`src/rtl/ps2_kbd_rx.sv`:
```
// ps2_kbd_rx: PS/2 keyboard receiver with make/break decoding, repeat filtering and an event FIFO.
// Optional frame timeout is enabled by defining PS2_KBD_TIMEOUT_EN.
module ps2_kbd_rx #(
  parameter int FIFO_DEPTH  = 8,
  parameter int CNT_W       = 8,
  parameter int TIMEOUT_CYC = 50000
) (
  input  logic             clk,
  input  logic             rst,
  input  logic             ps2_clk,
  input  logic             ps2_data,
  input  logic             out_ready,
  output logic             out_valid,
  output logic [7:0]       key,
  output logic             is_ext,
  output logic             is_press,
  output logic [CNT_W-1:0] count,
  output logic             frame_err,
  output logic             overflow
);
  localparam int AW = $clog2(FIFO_DEPTH);
  typedef enum logic [1:0] {IDLE, EXT, BRK, EXT_BRK} st_t;
  logic [1:0] c_sync, d_sync;
  logic c_prev, fall, frame_ok, tout;
  logic [3:0] bcnt;
  logic [10:0] shreg, nf;
  logic byte_vld;
  logic [7:0] rx_byte;
  st_t st;
  logic held_v, held_ext;
  logic [7:0] held_code;
  logic is_e0, is_f0, ev_ext, ev_press, match, push, pop, full;
  logic [9:0] mem [FIFO_DEPTH];
  logic [AW:0] wr_ptr, rd_ptr;
  logic [9:0] head;
  assign fall     = c_prev & ~c_sync[1];
  assign nf       = {d_sync[1], shreg[10:1]};
  assign frame_ok = ~nf[0] & nf[10] & (^nf[9:1]);
  always_ff @(posedge clk or posedge rst)
    if (rst) begin
      c_sync <= 2'b11;
      d_sync <= 2'b11;
      c_prev <= 1'b1;
    end else begin
      c_sync <= {c_sync[0], ps2_clk};
      d_sync <= {d_sync[0], ps2_data};
      c_prev <= c_sync[1];
    end
`ifdef PS2_KBD_TIMEOUT_EN
  localparam int TW = $clog2(TIMEOUT_CYC) + 1;
  logic [TW-1:0] tcnt;
  assign tout = (bcnt != 4'd0) && (tcnt == TW'(TIMEOUT_CYC - 1));
  always_ff @(posedge clk or posedge rst)
    if (rst) tcnt <= '0;
    else tcnt <= (fall || bcnt == 4'd0 || tout) ? '0 : tcnt + TW'(1);
`else
  assign tout = 1'b0;
`endif
  // Bit 10 is the stop bit; the whole frame is judged on that edge.
  always_ff @(posedge clk or posedge rst)
    if (rst) begin
      bcnt      <= '0;
      shreg     <= '0;
      rx_byte   <= '0;
      byte_vld  <= 1'b0;
      frame_err <= 1'b0;
    end else begin
      byte_vld  <= 1'b0;
      frame_err <= 1'b0;
      if (fall) begin
        shreg <= nf;
        if (bcnt == 4'd10) begin
          bcnt      <= '0;
          byte_vld  <= frame_ok;
          frame_err <= ~frame_ok;
          rx_byte   <= nf[8:1];
        end else bcnt <= bcnt + 4'd1;
      end else if (tout) begin
        bcnt      <= '0;
        frame_err <= 1'b1;
      end
    end
  assign is_e0    = rx_byte == 8'hE0;
  assign is_f0    = rx_byte == 8'hF0;
  assign ev_ext   = st == EXT || st == EXT_BRK;
  assign ev_press = st == IDLE || st == EXT;
  assign match    = held_v && held_ext == ev_ext && held_code == rx_byte;
  assign push     = byte_vld && !is_e0 && !is_f0 && !(ev_press && match);
  always_ff @(posedge clk or posedge rst)
    if (rst) begin
      st        <= IDLE;
      held_v    <= 1'b0;
      held_ext  <= 1'b0;
      held_code <= '0;
      count     <= '0;
    end else if (byte_vld) begin
      if (is_e0) st <= (st == BRK || st == EXT_BRK) ? EXT_BRK : EXT;
      else if (is_f0) st <= (st == EXT || st == EXT_BRK) ? EXT_BRK : BRK;
      else begin
        st <= IDLE;
        if (ev_press && !match) begin
          held_v    <= 1'b1;
          held_ext  <= ev_ext;
          held_code <= rx_byte;
          count     <= count + CNT_W'(1);
        end
        if (!ev_press && match) held_v <= 1'b0;
      end
    end
  assign out_valid = wr_ptr != rd_ptr;
  assign full      = (wr_ptr ^ rd_ptr) == {1'b1, {AW{1'b0}}};
  assign pop       = out_valid && out_ready;
  assign head      = out_valid ? mem[rd_ptr[AW-1:0]] : '0;
  assign {is_ext, is_press, key} = head;
  always_ff @(posedge clk)
    if (push && (!full || pop)) mem[wr_ptr[AW-1:0]] <= {ev_ext, ev_press, rx_byte};
  always_ff @(posedge clk or posedge rst)
    if (rst) begin
      wr_ptr   <= '0;
      rd_ptr   <= '0;
      overflow <= 1'b0;
    end else begin
      if (pop) rd_ptr <= rd_ptr + (AW+1)'(1);
      if (push && (!full || pop)) wr_ptr <= wr_ptr + (AW+1)'(1);
      if (push && full && !pop) overflow <= 1'b1;
    end
endmodule

```
`config.mk`:
```
export PLATFORM = asap7
export DESIGN_NAME = ps2_kbd_rx
export DESIGN_NICKNAME = d
export VERILOG_FILES = /design/src/rtl/ps2_kbd_rx.sv
export SDC_FILE = /design/constraint.sdc
export NUM_CORES = 1
export LEC_CHECK = 0
export ABC_AREA = 1
export BUFFER_PORTS_ARGS = -buffer_cell BUFx2_ASAP7_75t_R
export CORE_AREA = 1 1 16 16.2
export CORNER = BC
export DETAILED_ROUTE_END_ITERATION = 10
export DIE_AREA = 0 0 17 17.2
export HOLD_SLACK_MARGIN = 12.0
export PLACE_DENSITY = 0.79
export SLEW_MARGIN = 10
export SYNTH_ARGS = -nofsm -noshare
export SYNTH_HDL_FRONTEND = slang
export SYNTH_SLANG_ARGS = --single-unit
```
`constraint.sdc`:
```
# times in ps, capacitances in fF
create_clock -name clk -period 245 [get_ports clk]
set_input_delay 36.75 -clock clk [delete_from_list [all_inputs] [get_ports clk]]
set_output_delay 36.75 -clock clk [all_outputs]
set_load 2 [all_outputs]
```
### After elaboration in Yosys (flattened, before gate mapping)

Memories as Yosys holds them, arrays and structs flattened.
Index checks and enable logic that the tools add are counted.

* register bits after elaboration: 59
* ROM bits: 0
* memory bits (writable): 80
* logic and storage cells: 84
* latch bits: 0
* output and inout port bits: 21
* memories kept: 1
* input bits: 5

* $add $sub $neg: 4
* order comparisons: 0
* shift-type cells: 0
* equal/unequal tests: 10
* muxes and demuxes: 15
* reduce and logical (&&, ||, !) cells: 29
* div/mod/pow operators: 0
* bitwise operators: 9
* $mul: 0

Memory list
* mem: words 8, bits a word 10, rd ports 1, clocked after memory_dff 0, wr ports 1, line 33 `logic [9:0] mem [FIFO_DEPTH];`

Operators with widths (number)
* $eq 8x8->1 const B: 2
* $add 4x1->4 const B: 3
* $logic_and 1x1->1: 12
* $mux 10: 1
* $mux 1: 9
* $reduce_xor 9->1: 1
* $add 8x1->8 const B: 1
* $eq 4x4->1 const B: 2
* $eq 8x8->1: 1
* $mux 4: 2
* $reduce_and 4->1: 2
* $logic_not 1->1: 7
* $mux 2: 3
* $not 1->1: 5
* $eq 2x2->1 const B: 2
* $logic_or 1x1->1: 4
* $ne 4x4->1: 1
* $xor 4x4->4: 1
* $and 1x1->1: 3
* $eq 2x1->1 const B: 1
* $logic_not 2->1: 1
* $reduce_and 2->1: 1
* $reduce_bool 2->1: 1
* $eq 1x1->1: 1

### Depth between registers and ports, before layout

Gate-level depths: netlist of run 1.

* depth after elaboration: 11
* depth in mapped cells: 10
* depth with buffers taken out: 9

### Least setup slack after synthesis of run 1

Ideal clock, no wire load.

* kind: flip-flop to flip-flop
* start point: register held_code[7]
* end point: memory mem[0][0]
* cell stages (with the launch flop): 11
* slack: 27.6 ps
* arrival time: 207.3 ps
* buffers on the path: 1
* data required time: 235.0 ps
* setup time: 10.0 ps
* period minus slack after synthesis: 217.4 ps
* cells stage by stage: DFFASRHQNx1 XNOR2x2 NAND2x1 NOR2x1 NAND2x2 NOR2x2 AOI21x1 NAND2x2 BUFx6f OAI21x1 NAND2x2

* word-level cells in the longest chain between the ends: 8

RTL lines
* start: declaration: line 31 `logic [7:0] held_code;`
* start signal: assignment: line 104 `held_code <= rx_byte;`
* $eq 8x8->1: line 87 `assign match = held_v && held_ext == ev_ext && held_code == rx_byte;`
* $logic_and 1x1->1: line 87
* $logic_and 1x1->1: line 88 `assign push = byte_vld && !is_e0 && !is_f0 && !(ev_press && match);`
* $logic_not 1->1: line 88
* $logic_and 1x1->1: line 88
* $logic_and 1x1->1: line 116 `if (push && (!full || pop)) mem[wr_ptr[AW-1:0]] <= {ev_ext, ev_press, rx_byte};`
* $mux 1: line 116
* $mux 1 (implied by the code): line 116
* end: declaration: line 33

No other way between the ends.

### Final worst setup path of run 1

* start point: register rd_ptr[0]
* end point: output key[3]

* word-level cells in the longest chain between the ends: 2
* elaborated cells between the ends (all ways): 3
* those cells by class: 1 x eq/ne; 1 x mux; 1 x memory

RTL lines
* start: declaration: line 34 `logic [AW:0] wr_ptr, rd_ptr;`
* start signal: assignment: line 123 `if (pop) rd_ptr <= rd_ptr + (AW+1)'(1);`
* $mem_v2 8x10 / $ne 4x4->1 (equally long branches)
* $mux 10 *: line 113 `assign head = out_valid ? mem[rd_ptr[AW-1:0]] : '0;`
* end: declaration: line 14 `output logic [7:0] key,`

Mark *: on every way between the ends. The rest lies on a longest branch, timed or not.

==> results.md, run 1 <==
- Status: finished, violations left
- Failing checks: setup timing
- Top-count cell post-synth: INVx1
- Worst slack at placement: 8.69 ps
- Post-synthesis register bit count: 138
- Synth Cell Area: 117 um2
- Synth Warn #: 1
- Number of remaining DRC errors: 0
- Filler cells: 1082
- Root Buffer: BUFx4
- Reg2reg setup slack: 10 ps
- CP max FO: 5
- Nets: 949
- Clock share of power: 0.299
- Wire per inst: 1.88 um
- Unrepaired setup endpoints after global routing: true
- Cts bufs inserted: 17
- Initial drt markers: 88
- Core Rows: 56
- Vias/cell: 6.74
- Top-area cell type share of the netlist area: 0.199
- Area Growth Syn to Fin: 11.7%
- Leading post-synthesis cells by cell area: DFFHQNx1 (20%), DFFASRHQNx1 (19%), NAND3x1 (12%)
- GR Overflow Total: 0
- Clock Latency Late Sink: 63 ps
- Worst Setup End Kind: output port
- Pins Over Slew Limit: 0
- Static leakage: 0.0770 uW
- Share of cells above drive strength 1: 0.240
- Startpoint types: flip-flop
- WL final: 2.01 mm
- Uppermost layer routed: M5
- Largest net degree at the start of global routing: 38
- Number of setup violations in the final report: 11
- Worst R2R Start: rd_ptr[0]
- Pint: 2020 uW
- Synth top cells by count: INVx1 (130), AO21x1 (95), OAI21x1 (92)
- Synth Instances: 845
- Sequential share of the synthesized area: 0.387
- M2 wire length: 786 um
- Max Root-Sink Buffers: 2
- Pwr Density: 24500 nW/um2
- Crit path from: rd_ptr[0]
- Final Core Density: 0.579
- Starting Density: 0.518
- Psw: 1180 uW
- Die height: 17.2 um
- Final GP Congestion: 0.547
- Switching share of power: 0.369
- CTS sink cnt: 138
- Signal arrival time at the worst endpoint: 236 ps
- Number of max-cap violations: 0
- Layout Skew: 4.87 ps
- Hold slack final: 8.52 ps
- Reg2Reg Depth: 10
- Final setup margin: -27.6 ps
- I/O Buffers: 25
- H-tree Lvls: 4
- Die width: 17 um
- Fin crit period: 273 ps
- Max IR drop VDD: 8.72 mV
- Total vias in the final route: 7203
- Syn Area/Cell: 0.139 um2
- First-pass iteration count of the detailed router: 4
- Slew @ Worst Pin: 127 ps
- Ys async rst share: 0.420
- Critical Path RT: 208 ps
- HP Class: input pin to async pin
- DR WL M4: 169 um
- Core area: 226 um2
- CP Class: flip-flop to output port
- Comb power frac: 0.416
- Die area: 292 um2
- Sequential Power Share: 0.286
- Tot GR Track Use: 0.0870
- Vias in the first global route: 6566
- ANT nets after route: 0
- Final period util: 1.11
- Fmax: 3670 MHz
- R2R Path End: rd_ptr[3]
- Hold Vio Cnt, Final: 0
- Top_reg_cell synth: DFFHQNx1
- Netlist cell types: 24
- Synth area leader: DFFHQNx1
- Max-slew headroom: 0.603
- Clock-pin slew on the worst setup and hold paths: 14 ps
- DR WL M3: 1.03 mm
- CTS tree: done
- Ant diodes: 0
- IO Pins: 26
- First-pass GRT wire length: 3.27 mm
- Hpwl dp: 1.37 mm
[cells in the final DEF (no fill, tap or decap), types with 21 or more instances in the layout]
cell	Yosys	routed
NAND3x1	85	85
NAND2x1	63	63
XOR2x2	24	24
DFFASRHQNx1	58	58
DFFHQNx1	80	80
OAI21x1	92	92
TIEHIx1	1	58
AO21x1	95	95
BUFx2	37	29
AND3x1	21	21
BUFx3	3	34
INVx1	130	127
NAND2x2	43	43
NOR2x1	34	33
[through the flow]
| step | cells | TNS (ps) | area, um2 | total power (uW) |
|---|---|---|---|---|
| finish | 1069 | -274 | 131 | 3200 |
| global route | 1069 | -365 | 131 | 3290 |
| floorplan | 902 | 0 | 120 | 1990 |
| detailed placement | 1020 | 0 | 123 | 2200 |
| CTS | 1067 | -261 | 131 | 3200 |
| global placement | 1020 | 0 | 123 | 2190 |
[sequential cells by signal, summed over array words and instances, names as in the netlist]
signal,flops
held_ext,1
d_sync,2
byte_vld,1
rd_ptr,4
frame_err,1
wr_ptr,4
c_prev,1
c_sync,2
bcnt,4
held_v,1
held_code,8
overflow,1
rx_byte,8
mem,80
shreg,10
st,2
count,8
[worst max path at each step]
stage                     end  slack [ps]  cells past startpoint
finish                 key[3]         -28                      7
global route           key[5]         -36                      7
CTS                    key[2]         -26                      7
detailed placement  mem[4][0]           9                     10
global placement    mem[5][0]          11                     10
floorplan           mem[0][0]          28                     10
[cells by family (layout without fill, tap and decap cells)]
family	Yosys count	in the layout	share of synthesized area
compound gates	220	220	0.198
simple gates	260	260	0.271
flops	138	138	0.387
other cells	1	58	0.000373
buf+inv	189	244	0.0930
xor+xnor	37	37	0.0506
[metal layers]
layer | GRT usage | vias to the layer above
M1 | - | 2839
M2 | 0.208 | 4006
M3 | 0.178 | 332
M4 | 0.0213 | 26
M5 | 0.0169 | 0
M6 | 0 | 0
M7 | 0.000383 | -
[power by group through the flow]
stage          logic, uW  registers [uW]  clock network (uW)
2_1_floorplan       1070             926                   0
3_3_place_gp        1260             933                   0
3_5_place_dp        1260             935                   0
4_1_cts             1320             915                 965
5_1_grt             1380             919                 993
6_report            1330             915                 958
[worst max-delay path, cell delays in order (launching register included)]
cell,delay (ps)
DFFASRHQNx1,57
INVx2,20
BUFx4f,19
AO21x1,14
AO21x1,13
AND3x1,23
AOI211x1,10
BUFx2,18
[repair_timing]
action,in CTS,in global routing
setup endpoints to repair,11,16
cloned,3,0
hold endpoints to repair,32,1
hold buffers,9,1
setup buffers,3,1
gates resized for setup,20,2
pin swaps,11,3
[cell type report]
cell class / count / area (um2) / area share
well taps: 112 / 3.27 / 0.0250
inverters: 136 / 6.08 / 0.0465
clock buffers: 23 / 4.90 / 0.0374
clock inverters: 9 / 0.816 / 0.00624
repair buffers: 76 / 7.00 / 0.0535
flip-flops and latches: 138 / 45.3 / 0.346
tie cells: 58 / 2.54 / 0.0194
multi-input cells: 517 / 61.0 / 0.466
Power figures use the tool's default switching activity.
==> inputs of run 2 (changes only) <==
PLACE_DENSITY = 0.69   (was 0.79)
==> run 2 against run 1 <==
  * Global-route usage up 0.46 points
  * Routed wire length increased by 6.3%
  * Worst setup slack improved by 1.6 ps
  * The flow still finishes with violations (setup timing)
  * Non-clock buffer count rose by 2
  * Clock power fell by 2%
  * Largest cell class unchanged
  * Critical path depth unchanged
  * Highest routed layer unchanged
  * Design area up 0.69%
  * Register-to-register slack worse by 4 ps
  * Sequential share of layout area fell by 0.24 points
==> results.md, run 2 (synthesized netlist as in run 1, its figures left out) <==
- Root Buffer: BUFx4 (unchanged)
- Pins Over Slew Limit: 0 (unchanged)
- M2 wire length: 875 um (was 786 um)
- Number of setup violations in the final report: 11 (unchanged)
- Nets: 951 (was 949)
- Layout Skew: 4.86 ps (was 4.87 ps)
- Startpoint types: flip-flop (unchanged)
- Wire per inst: 1.99 um (was 1.88 um)
- Starting Density: 0.518 (unchanged)
- Slew @ Worst Pin: 117 ps (was 127 ps)
- Die area: 292 um2 (unchanged)
- Hold slack final: 15.5 ps (was 8.52 ps)
- Worst R2R Start: rd_ptr[0] (unchanged)
- Number of max-cap violations: 0 (unchanged)
- IO Pins: 26 (unchanged)
- Ant diodes: 0 (unchanged)
- Final period util: 1.11 (about the same)
- HP Class: input pin to async pin (unchanged)
- Reg2Reg Depth: 9 (was 10)
- Failing checks: setup timing (unchanged)
- Static leakage: 0.0778 uW (was 0.0770 uW)
- CP Class: flip-flop to output port (unchanged)
- Commonest cells after routing, fill and taps aside: INVx1 (127), AO21x1 (95), OAI21x1 (92) (unchanged)
- First-pass iteration count of the detailed router: 4 (unchanged)
- Clock-pin slew on the worst setup and hold paths: 14 ps (about the same)
- ANT nets after route: 0 (unchanged)
- First-pass GRT wire length: 3.39 mm (was 3.27 mm)
- Clock Latency Late Sink: 63 ps (about the same)
- Setup total negative slack: -271 ps (was -274 ps)
- Largest register FFs: 80 (unchanged)
- Signal arrival time at the worst endpoint: 234 ps (was 236 ps)
- Pwr Density: 24400 nW/um2 (was 24500 nW/um2)
- Die width: 17 um (unchanged)
- Commonest non-fill, non-tap cell in the layout: INVx1 (unchanged)
- Worst path cell trace: BUFx6f -> XNOR2x2 -> NAND3x1 -> NOR2x1 -> BUFx3 -> AOI211x1 -> BUFx3 (was INVx2 -> BUFx4f -> AO21x1 -> AO21x1 -> AND3x1 -> AOI211x1 -> BUFx2)
- DR WL M4: 121 um (was 169 um)
- Largest net degree at the start of global routing: 36 (was 38)
- Max-slew headroom: 0.634 (was 0.603)
- CTS tree: done (unchanged)
- Critical Path RT: 208 ps (about the same)
- Final Core Density: 0.583 (was 0.579)
- Total vias in the final route: 7135 (was 7203)
- Final setup margin: -25.9 ps (was -27.6 ps)
- Vias/cell: 6.66 (was 6.74)
- Vias in the first global route: 6700 (was 6566)
- Worst Setup End Kind: output port (unchanged)
- Max IR drop VDD: 9.92 mV (was 8.72 mV)
- Status: finished, violations left (unchanged)
- Tot GR Track Use: 0.0917 (was 0.0870)
- CTS sink cnt: 138 (unchanged)
- Crit path from: rd_ptr[0] (unchanged)
- CP max stage delay: 46 ps (was 57 ps)
- Core area: 226 um2 (unchanged)
- CP max FO: 5 (unchanged)
- H-tree Lvls: 4 (unchanged)
- Share of cells above drive strength 1: 0.243 (was 0.240)
- Die height: 17.2 um (unchanged)
- Cts bufs inserted: 17 (unchanged)
- Slowest CP cell: DFFASRHQNx1 (unchanged)
- I/O Buffers: 25 (unchanged)
- Number of remaining DRC errors: 0 (unchanged)
- Final GP Congestion: 0.559 (was 0.547)
- Critical path's most frequent cell: BUFx3 (was AO21x1)
- DR WL M3: 1.10 mm (was 1.03 mm)
- Core Rows: 56 (unchanged)
- Max Root-Sink Buffers: 2 (unchanged)
- Fmax: 3690 MHz (was 3670 MHz)
- Hold Vio Cnt, Final: 0 (unchanged)
- Fin crit period: 271 ps (was 273 ps)
- Unrepaired setup endpoints after global routing: true (unchanged)
- Hpwl dp: 1.43 mm (was 1.37 mm)
- WL final: 2.13 mm (was 2.01 mm)
- GR Overflow Total: 0 (unchanged)
- Area Growth Syn to Fin: 12.5% (was 11.7%)
- Initial drt markers: 93 (was 88)
-- run 2: cell type report --
type | count | area, um2
Clock buffer | 20 | 4.42
Clock inverter | 12 | 1.36
Fill cell | 1199 | 94.4
Inverter | 136 | 6.08
Multi-Input combinational cell | 517 | 61.1
Sequential cell | 138 | 45.3
Tap cell | 112 | 3.27
Tie cell | 58 | 2.54
Timing Repair Buffer | 78 | 7.71
-- run 2: per-layer routing --
layer / GRT usage / vias to the layer above / share of wire
M1: - / 2842 / -
M2: 0.219 / 4000 / 0.41
M3: 0.191 / 255 / 0.52
M4: 0.0181 / 38 / 0.057
M5: 0.0186 / 0 / 0.016
M6: 0 / 0 / 0
M7: 0 / - / 0
-- run 2: where the power goes --
| group | leakage (uW) | switching (uW) | total (uW) | internal [uW] |
|---|---|---|---|---|
| combinational | 0.0532 | 755 | 1370 | 612 |
| sequential | 0.0194 | 63.2 | 912 | 849 |
| clock | 0.00517 | 396 | 941 | 545 |
-- run 2: what timing repair did --
item / in CTS / in global routing
setup buffers: 5 / 1
gates resized for setup: 20 / 4
gates cloned: 2 / 0
hold endpoints to repair: 28 / 0
endpoints found under the setup margin: 11 / 13
hold buffers: 11 / 0
pin swaps: 7 / 3
-- run 2: worst paths after layout --
kind                       slack [ps]   endpoint
setup / recovery                  -26     key[1]
hold / removal                     16   count[0]
setup reg to reg                    6  mem[5][3]
hold reg to reg                    32  d_sync[1]
max in group asynchronous         164   held_ext
min in group clk                   19  d_sync[0]
-- run 2: critical path: cells and delay by family, from the launching register on --
| family | cells | cell delay, ps |
|---|---|---|
| buf+inv | 3 | 56 |
| flops | 1 | 45 |
| simple gates | 2 | 29 |
| xor+xnor | 1 | 27 |
| compound gates | 1 | 12 |
-- run 2: per-stage QoR --
stage	cell area, um2	setup slack, ps	power, uW	instances
floorplan	120	27.6	1990	902
global placement	124	14.2	2220	1021
detailed placement	124	11.2	2220	1021
CTS	132	-26.6	3240	1071
global route	132	-34.7	3320	1071
finish	132	-25.9	3220	1071
==> inputs of run 3 (changes only) <==
GPL_TIMING_DRIVEN = 0   (was not set)
==> run 3 against run 2 <==
  * The run still ends with setup timing unresolved
  * Register-to-register slack barely moved
  * Clock skew barely moved
  * Fmax rose by 0.85%
  * Worst setup slack improved by 2.3 ps
  * Final cell count rose by 2.1%
  * Critical path depth did not move
  * Hold slack improved by 2.5 ps
  * Sequential power barely moved
  * Flip-flop and latch count did not move
  * Die area did not move
  * Largest cell class unchanged
==> results.md, run 3 (synthesized netlist as in run 1, its figures left out) <==
- Hold Vio Cnt, Final: 0 (unchanged)
- HP Class: input pin to async pin (unchanged)
- Pins Over Slew Limit: 0 (unchanged)
- Final Core Density: 0.588 (was 0.583)
- Root Buffer: BUFx4 (unchanged)
- Slowest CP cell: DFFASRHQNx1 (unchanged)
- Startpoint types: flip-flop (unchanged)
- Static leakage: 0.0794 uW (was 0.0778 uW)
- Clock share of power: 0.287 (was 0.292)
- Worst slack at placement: 9.61 ps (was 11.2 ps)
- Layout Cells excl Fill: 1093 (was 1071)
- Reg2reg setup slack: 7 ps (was 6 ps)
- CTS sink cnt: 138 (unchanged)
- Worst path cell trace: INVx2 -> BUFx6f -> AO21x1 -> AO21x1 -> AND3x1 -> AOI211x1 -> BUFx2 (was BUFx6f -> XNOR2x2 -> NAND3x1 -> NOR2x1 -> BUFx3 -> AOI211x1 -> BUFx3)
- Placed cells: 1040 (was 1021)
- Switching share of power: 0.374 (was 0.377)
- Area Growth Syn to Fin: 13.6% (was 12.5%)
- Multi-input logic area: 60.9 um2 (was 61.1 um2)
- Cts bufs inserted: 17 (unchanged)
- IO Pins: 26 (unchanged)
- First-pass GRT wire length: 3.43 mm (was 3.39 mm)
- Max IR drop VDD: 10.0 mV (was 9.92 mV)
- H-tree Lvls: 4 (unchanged)
- Die area: 292 um2 (unchanged)
- Vias/cell: 6.64 (was 6.66)
- Die width: 17 um (unchanged)
- Max-slew headroom: 0.636 (was 0.634)
- Critical path's most frequent cell: AO21x1 (was BUFx3)
- CP max stage delay: 56 ps (was 46 ps)
- Core Rows: 56 (unchanged)
- Max Root-Sink Buffers: 2 (unchanged)
- CTS tree: done (unchanged)
- Pwr Density: 24200 nW/um2 (was 24400 nW/um2)
- Clock Latency Late Sink: 63 ps (about the same)
- Number of remaining DRC errors: 0 (unchanged)
- Starting Density: 0.518 (unchanged)
- Hpwl dp: 1.53 mm (was 1.43 mm)
- Ant diodes: 0 (unchanged)
- Commonest non-fill, non-tap cell in the layout: INVx1 (unchanged)
- R2R Path End: mem[6][0] (was mem[5][3])
- Status: finished, violations left (unchanged)
- WL final: 2.20 mm (was 2.13 mm)
- Total vias in the final route: 7261 (was 7135)
- Fmax: 3720 MHz (was 3690 MHz)
- Wire per inst: 2.01 um (was 1.99 um)
- Die height: 17.2 um (unchanged)
- Tot GR Track Use: 0.0937 (was 0.0917)
- Vias in the first global route: 6620 (was 6700)
- Layout Skew: 4.89 ps (was 4.86 ps)
- Largest net degree at the start of global routing: 33 (was 36)
- Clock-pin slew on the worst setup and hold paths: 15 ps (was 14 ps)
- Number of max-cap violations: 0 (unchanged)
- Failing checks: setup timing (unchanged)
- Reg area: 45.3 um2 (unchanged)
- Comb power frac: 0.430 (was 0.424)
- CP Class: flip-flop to output port (unchanged)
- Slew @ Worst Pin: 116 ps (was 117 ps)
- I/O Buffers: 25 (unchanged)
- First-pass iteration count of the detailed router: 4 (unchanged)
- Number of setup violations in the final report: 11 (unchanged)
- Largest register FFs: 80 (unchanged)
- Commonest cells after routing, fill and taps aside: INVx1 (127), AO21x1 (95), OAI21x1 (92) (unchanged)
- Worst R2R Start: rd_ptr[1] (was rd_ptr[0])
- CP max FO: 5 (unchanged)
- Share of cells above drive strength 1: 0.259 (was 0.243)
- Reg2Reg Depth: 8 (was 9)
- Worst Setup End Kind: output port (unchanged)
- Core area: 226 um2 (unchanged)
- Unrepaired setup endpoints after global routing: true (unchanged)
- GR Overflow Total: 0 (unchanged)
- Filler cells: 1201 (was 1199)
- ANT nets after route: 0 (unchanged)
- Final GP Congestion: 0.592 (was 0.559)
- Signal arrival time at the worst endpoint: 232 ps (was 234 ps)
- Nets: 973 (was 951)
- Fin crit period: 269 ps (was 271 ps)
- Sequential Power Share: 0.283 (about the same)
- Final period util: 1.10 (was 1.11)
- Initial drt markers: 95 (was 93)
- Critical Path RT: 208 ps (about the same)
- Psw: 1200 uW (was 1210 uW)
- Final setup margin: -23.7 ps (was -25.9 ps)
- Pint: 2020 uW (was 2010 uW)
-- run 3: layer usage --
metal	track usage	vias up	wire length, um
M7	0	-	0
M6	0	0	0
M5	0.0194	0	35
M4	0.0159	31	111
M3	0.192	237	1120
M2	0.230	4106	931
M1	-	2887	-
-- run 3: worst max-delay path by stage --
stage          slack (ps)         start         to
2_1_floorplan          28  held_code[7]  mem[0][0]
3_3_place_gp          0.5           rst  d_sync[1]
3_5_place_dp           10    rx_byte[1]  mem[6][3]
4_1_cts               -22     rd_ptr[0]     key[1]
5_1_grt               -31     rd_ptr[0]     key[3]
6_report              -24     rd_ptr[1]     key[2]
-- run 3: final cells by class --
cell class                      count  area share
Buffer                             53      0.0399
Tap cell                          112      0.0245
Sequential cell                   138       0.341
Clock inverter                     11     0.00844
Inverter                          136      0.0457
Clock buffer                       21      0.0339
Timing Repair Buffer               47      0.0301
Multi-Input combinational cell    517       0.458
Tie cell                           58      0.0191
-- run 3: timing repair --
item | 4_1_cts | 5_1_grt
gates resized for setup | 29 | 4
setup buffers | 8 | 0
hold buffers | 11 | 0
hold endpoints to repair | 29 | 0
pin swaps | 7 | 1
gates cloned | 2 | 0
setup endpoints to repair | 11 | 11
-- run 3: per-stage QoR --
step           cell area [um2]  power [uW]  hold WS (ps)  TNS (ps)
2_1_floorplan              120        1990          26.8         0
3_3_place_gp               125        2210          31.1         0
3_5_place_dp               125        2220          32.6         0
4_1_cts                    133        3220          17.1      -229
5_1_grt                    133        3310          17.9      -309
6_report                   133        3220          18.1      -212
-- run 3: critical path, delay by kind of cell, from the launching register on --
kind | cells | cell delay, ps
flip-flops | 1 | 56
buffers and inverters | 3 | 51
AO/OA/AOI/OAI | 3 | 35
AND/OR/NAND/NOR | 1 | 24
-- run 3: power by group through the flow --
stage	combinational (uW)	sequential [uW]	clock, uW
final	1390	912	923
after floorplan	1070	926	0
after global placement	1280	934	0
after detailed placement	1290	933	0
after CTS	1380	913	928
after global routing	1440	916	956
